`config.mk`:
```
export PLATFORM = asap7
export DESIGN_NAME = scan_sequencer
export DESIGN_NICKNAME = d
export VERILOG_FILES = /design/src/rtl/scan_sequencer.sv
export SDC_FILE = /design/constraint.sdc
export NUM_CORES = 1
export LEC_CHECK = 0
export ABC_CLOCK_PERIOD_IN_PS = 205
export BUFFER_PORTS_ARGS = -buffer_cell BUFx2_ASAP7_75t_R
export CORE_MARGIN = 1
export CORE_UTILIZATION = 36
export CORNER = BC
export DETAILED_ROUTE_END_ITERATION = 16
export SYNTH_ARGS = -nofsm -noshare
export SYNTH_HDL_FRONTEND = slang
export SYNTH_SLANG_ARGS = --single-unit
```
`constraint.sdc`:
```
# times in ps, capacitances in fF
create_clock -name clk -period 205 [get_ports clk]
set_clock_uncertainty 15 [all_clocks]
set_input_delay 10.25 -clock clk [delete_from_list [all_inputs] [get_ports clk]]
set_output_delay 10.25 -clock clk [all_outputs]
set_load 1 [all_outputs]
```
`src/rtl/scan_sequencer.sv`:
```
// Channel scan sequencer feeding a 3-to-8 one-hot decoder: steps sel through 0..last_ch,
// holding sel_en high for a programmable dwell with a fixed blanking gap before each channel.
module scan_sequencer #(
  parameter int DWELL_W   = 16,
  parameter int BLANK_CYC = 2
) (
  input  logic               clk,
  input  logic               rst,
  input  logic               start,
  input  logic               stop,
  input  logic               mode_cont,
  input  logic [2:0]         last_ch,
  input  logic [DWELL_W-1:0] dwell,
  output logic [2:0]         sel,
  output logic               sel_en,
  output logic               ch_strobe,
  output logic               frame_done,
  output logic               busy
);

  typedef enum logic [1:0] {IDLE, BLANK, DWELL} state_t;

  localparam int BLANK_W = (BLANK_CYC > 1) ? $clog2(BLANK_CYC) : 1;
  localparam logic [BLANK_W-1:0] BLANK_LAST = BLANK_W'((BLANK_CYC > 0) ? BLANK_CYC - 1 : 0);

  state_t               state_q, state_d;
  logic [2:0]           sel_q, sel_d;
  logic                 sel_en_q, sel_en_d;
  logic                 ch_strobe_q, ch_strobe_d;
  logic                 frame_done_q, frame_done_d;
  logic                 busy_q, busy_d;
  logic [BLANK_W-1:0]   blank_cnt_q, blank_cnt_d;
  logic [DWELL_W-1:0]   dwell_cnt_q, dwell_cnt_d;
  logic [DWELL_W-1:0]   dwell_q, dwell_d;
  logic [2:0]           last_ch_q, last_ch_d;
  logic                 mode_cont_q, mode_cont_d;
  logic                 enter_ch;

  always_comb begin
    state_d      = state_q;
    sel_d        = sel_q;
    sel_en_d     = sel_en_q;
    ch_strobe_d  = 1'b0;
    frame_done_d = 1'b0;
    busy_d       = busy_q;
    blank_cnt_d  = blank_cnt_q;
    dwell_cnt_d  = dwell_cnt_q;
    dwell_d      = dwell_q;
    last_ch_d    = last_ch_q;
    mode_cont_d  = mode_cont_q;
    enter_ch     = 1'b0;

    case (state_q)
      IDLE: begin
        if (start && !stop) begin
          last_ch_d   = last_ch;
          mode_cont_d = mode_cont;
          dwell_d     = (dwell == '0) ? DWELL_W'(1) : dwell;
          sel_d       = 3'd0;
          busy_d      = 1'b1;
          enter_ch    = 1'b1;
        end
      end
      BLANK: begin
        if (stop) begin
          state_d  = IDLE;
          sel_en_d = 1'b0;
          busy_d   = 1'b0;
        end else if (blank_cnt_q == '0) begin
          state_d     = DWELL;
          sel_en_d    = 1'b1;
          ch_strobe_d = 1'b1;
          dwell_cnt_d = dwell_q - DWELL_W'(1);
        end else begin
          blank_cnt_d = blank_cnt_q - BLANK_W'(1);
        end
      end
      DWELL: begin
        if (stop) begin
          state_d  = IDLE;
          sel_en_d = 1'b0;
          busy_d   = 1'b0;
        end else if (dwell_cnt_q != '0) begin
          dwell_cnt_d = dwell_cnt_q - DWELL_W'(1);
        end else if (sel_q != last_ch_q) begin
          sel_d    = sel_q + 3'd1;
          enter_ch = 1'b1;
        end else begin
          frame_done_d = 1'b1;
          if (mode_cont_q) begin
            sel_d    = 3'd0;
            enter_ch = 1'b1;
          end else begin
            state_d  = IDLE;
            sel_en_d = 1'b0;
            busy_d   = 1'b0;
          end
        end
      end
      default: begin
        state_d  = IDLE;
        sel_en_d = 1'b0;
        busy_d   = 1'b0;
      end
    endcase

    // Every new channel starts with its blanking gap, or directly in dwell when there is none.
    if (enter_ch) begin
      if (BLANK_CYC == 0) begin
        state_d     = DWELL;
        sel_en_d    = 1'b1;
        ch_strobe_d = 1'b1;
        dwell_cnt_d = dwell_d - DWELL_W'(1);
      end else begin
        state_d     = BLANK;
        sel_en_d    = 1'b0;
        blank_cnt_d = BLANK_LAST;
      end
    end
  end

  always_ff @(posedge clk) begin
    if (rst) begin
      state_q      <= IDLE;
      sel_q        <= 3'd0;
      sel_en_q     <= 1'b0;
      ch_strobe_q  <= 1'b0;
      frame_done_q <= 1'b0;
      busy_q       <= 1'b0;
      blank_cnt_q  <= '0;
      dwell_cnt_q  <= '0;
      dwell_q      <= '0;
      last_ch_q    <= 3'd0;
      mode_cont_q  <= 1'b0;
    end else begin
      state_q      <= state_d;
      sel_q        <= sel_d;
      sel_en_q     <= sel_en_d;
      ch_strobe_q  <= ch_strobe_d;
      frame_done_q <= frame_done_d;
      busy_q       <= busy_d;
      blank_cnt_q  <= blank_cnt_d;
      dwell_cnt_q  <= dwell_cnt_d;
      dwell_q      <= dwell_d;
      last_ch_q    <= last_ch_d;
      mode_cont_q  <= mode_cont_d;
    end
  end

  assign sel        = sel_q;
  assign sel_en     = sel_en_q;
  assign ch_strobe  = ch_strobe_q;
  assign frame_done = frame_done_q;
  assign busy       = busy_q;

endmodule

```
==> flow_metrics.py <==
metrics = {
    "placement": {
        "dp_hpwl_um": 654.2,
        "place.port_buffers": 30,
        "gp_congestion": 0.5508,
        "post_dp_cell_area_um2": 48.86,
        "dp_cells": 463,
    },
    "timing": {
        "hold_viol_final": 0,
        "rsz0062_at_grt": "true",
        "setup_viol_count_final": 41,
        "fin_crit_sh": 1.085,
        "slew_headroom": 0.8793,
        "finalCriticalPeriod_ps": 222.4,
        "slew_violations": 0,
        "fmax_mhz": 4495,
        "fin_ws_ps": -17.45,
        "worstMarginPinSlew_ps": 38.63,
    },
    "logic_synthesis": {
        "synth_top_cell_area_share": 0.3343,
        "synth_comb_area_leader": "compound AO/OA/AOI/OAI gates",
        "synth_area_per_cell_um2": 0.1304,
        "yosys.area_share.simple": 0.2634,
        "synth_fa_ha_area_frac": 0,
        "yosysUniqueCellTypes": 39,
        "synth_largest_area_cell": "DFFHQNx1",
        "yosys_warnings": 1,
        "synthCells": 301,
        "synth_compound_area_frac": 0.2812,
        "synth_xor_area_frac": 0.04569,
        "synthTopCellsByArea": "DFFHQNx1 (33%), OA211x2 (10%), NAND2x1 (7.6%)",
        "synth_nets": 325,
        "synthArstFlopShare": 0,
        "ys_seq_elements": 45,
        "syn-cell-area_um2": 39.25,
        "synth_commonest_cells": "DFFHQNx1 (45), OA211x2 (35), NAND2x1 (34), AO21x1 (22), AND3x1 (21)",
        "seq_area_frac_synth": 0.3343,
        "ys.flop_type": "DFFHQNx1",
        "yosys.cell_count.top_type": "DFFHQNx1",
    },
    "die": {
        "start_util": 0.3690,
        "fp-row-count": 38,
        "io-pin-count": 31,
        "chipHeight_um": 12.44,
        "dieArea_um2": 154.8,
        "core_region_area_um2": 106.4,
        "die_w_um": 12.44,
    },
    "critical_path": {
        "worstSetupPathType": "register to register",
        "regToRegStartpoint": "sel_en",
        "path_max_fanout": 6,
        "start_kind": "register",
        "crit_path_cell_trace": "INVx4, BUFx3, AND4x1, OA22x2, AND3x1, XNOR2x2, OA211x2",
        "worst_setup_path_end_kind": "register",
        "rrSetupSlack_ps": -17,
        "crit_path_top_delay_cell": "DFFHQNx2",
        "startpoint": "sel_en",
        "r2r_cells": 7,
        "cp-endpoint": "dwell_cnt_q[8]",
        "arrival_ps": 240,
        "reg2reg_to": "dwell_cnt_q[8]",
        "critPathMaxStageDelay_ps": 59,
        "critPathRequiredTime_ps": 223,
    },
    "global_routing": {
        "gr-usage-m4": 0.02026,
        "grt-busiest-layer": "M2",
        "grt_use_total": 0.07732,
        "use_m3": 0.1582,
        "m2_usage": 0.1800,
        "grt_pass1_vias": 3339,
        "grt_max_degree": 32,
        "grt_pass1_wl_um": 1543,
        "grt_overflow": 0,
    },
    "clocking": {
        "numCtsBuffers": 5,
        "clk_latency_ps": 42,
        "root_buffer": "BUFx2",
        "cts_tree": "done",
        "cts_buffer_depth": 2,
        "cts.clk_slew.worst_paths_ps": 31,
        "cts.sinks": 45,
        "htree_levels": 2,
    },
    "drt": {
        "drtIter0Drc": 64,
        "wl_m2_um": 384,
        "route.m3.wl_um": 476,
        "routed-wl-m4_um": 78,
        "wl_per_cell_um": 1.712,
        "drc": 0,
        "num_vias": 3593,
        "firstDrtPassIters": 3,
        "wl_um": 957,
        "vias_per_cell": 6.428,
        "drtAntennaViolNets": 0,
    },
    "worst_hold_path": {
        "hp-class": "input port to register",
    },
    "final_layout": {
        "drive_gt1_frac": 0.6170,
        "diodes": 0,
        "area_growth_pct": 47.14,
        "final_area_um2": 57.75,
        "nets": 506,
        "finalCoreUtilization": 0.5429,
        "instances_no_fill": 559,
    },
    "power_and_ir_drop": {
        "vdd_drop_max_uv": 4394,
        "p_leak_uw": 0.04347,
        "p_per_area_mw_per_mm2": 13970,
    },
    "job": {
        "maxCapViolCount": 0,
    },
    "status": {
        "violations": "negative setup slack",
        "status": "finished, violations left",
    },
}
## what timing repair did
| action | in CTS | in global routing |
|---|---|---|
| setup buffers | 13 | 4 |
| endpoints found under the hold margin | 28 | 0 |
| setup endpoints to repair | 33 | 36 |
| cloned | 3 | 3 |
| resized for setup | 15 | 24 |
| pin swaps | 16 | 4 |
| hold buffers | 66 | 0 |
## critical path, delay by kind of cell (launching register included)
kind | cells | cell delay, ps
DFF | 1 | 59
AOI/OAI and AO/OA | 2 | 39
and+or+nand+nor | 2 | 45
buffers and inverters | 2 | 31
xor gates and xnor gates | 1 | 22
## registers in the layout, indices dropped and copies added, names as in the netlist
register	flops
blank_cnt_q	1
busy	1
ch_strobe	1
dwell_cnt_q	16
dwell_q	16
frame_done	1
last_ch_q	3
mode_cont_q	1
sel	3
sel_en	1
state_q	1
## final cells by class
type	instances	area (um^2)
clock inverter	1	0.07290
sequential	45	13.14
tap	76	2.216
inverter	21	1.035
multi-input combinational	215	24.14
timing repair buffer	193	16.52
fill	521	48.62
timing repair inverter	1	0.07290
clock buffer	7	0.5540
## per-layer routing
metal	vias to the layer above	share of wire
M1	1452	-
M2	1947	0.40
M3	177	0.50
M4	17	0.082
M5	0	0.019
M6	0	0
M7	-	0
## kinds of logic (layout without fill, tap and decap cells)
| family | after synthesis | count (layout) |
|---|---|---|
| buffers and inverters | 41 | 223 |
| and+or+nand+nor | 111 | 111 |
| AOI/OAI and AO/OA | 93 | 93 |
| xor gates and xnor gates | 11 | 11 |
| DFF | 45 | 45 |
## report_power, final
| group | leakage [uW] | switching, uW | internal (uW) |
|---|---|---|---|
| Combinational | 0.0357 | 113 | 163 |
| Sequential | 0.00739 | 15.0 | 351 |
| Clock | 0.000397 | 111 | 53.9 |
## cells in the final DEF (no fill, tap or decap), drive strengths merged, types with 4 or more instances in the layout
cell type and count:
OA21 9, OAI21 5, AND4 17, AND3 21
INV 23, OR3 8, OR2 5, NOR2 8
OA31 4, DFFHQN 45, AND2 8, AOI21 9
OR4 4, AO21 22, BUF 200, XNOR2 10
NAND2 35, OA211 35
## through the flow
stage / TNS (ps) / power, uW / setup WS (ps) / hold WS, ps
2_1_floorplan: -233.3 / 544.7 / -22.39 / 6.326
3_3_place_gp: -194.4 / 602.6 / -13.36 / 17.75
3_5_place_dp: -196.8 / 603.0 / -14.92 / 17.80
4_1_cts: -182.4 / 791.9 / -14.72 / 0.1321
5_1_grt: -563.7 / 828.1 / -22.51 / 2.476
6_report: -342.0 / 806.9 / -17.45 / 3.251
## worst min-delay path by stage
stage               from           to  slack, ps  cells past startpoint
6_report        dwell[0]   dwell_q[0]          3                      6
2_1_floorplan  dwell[10]  dwell_q[10]          6                      1
3_5_place_dp   mode_cont  mode_cont_q         18                      2
5_1_grt             stop   frame_done          2                      5
4_1_cts         dwell[0]   dwell_q[0]        0.1                      6
3_3_place_gp   mode_cont  mode_cont_q         18                      2
No activity file was read; power rests on OpenSTA's default activity.
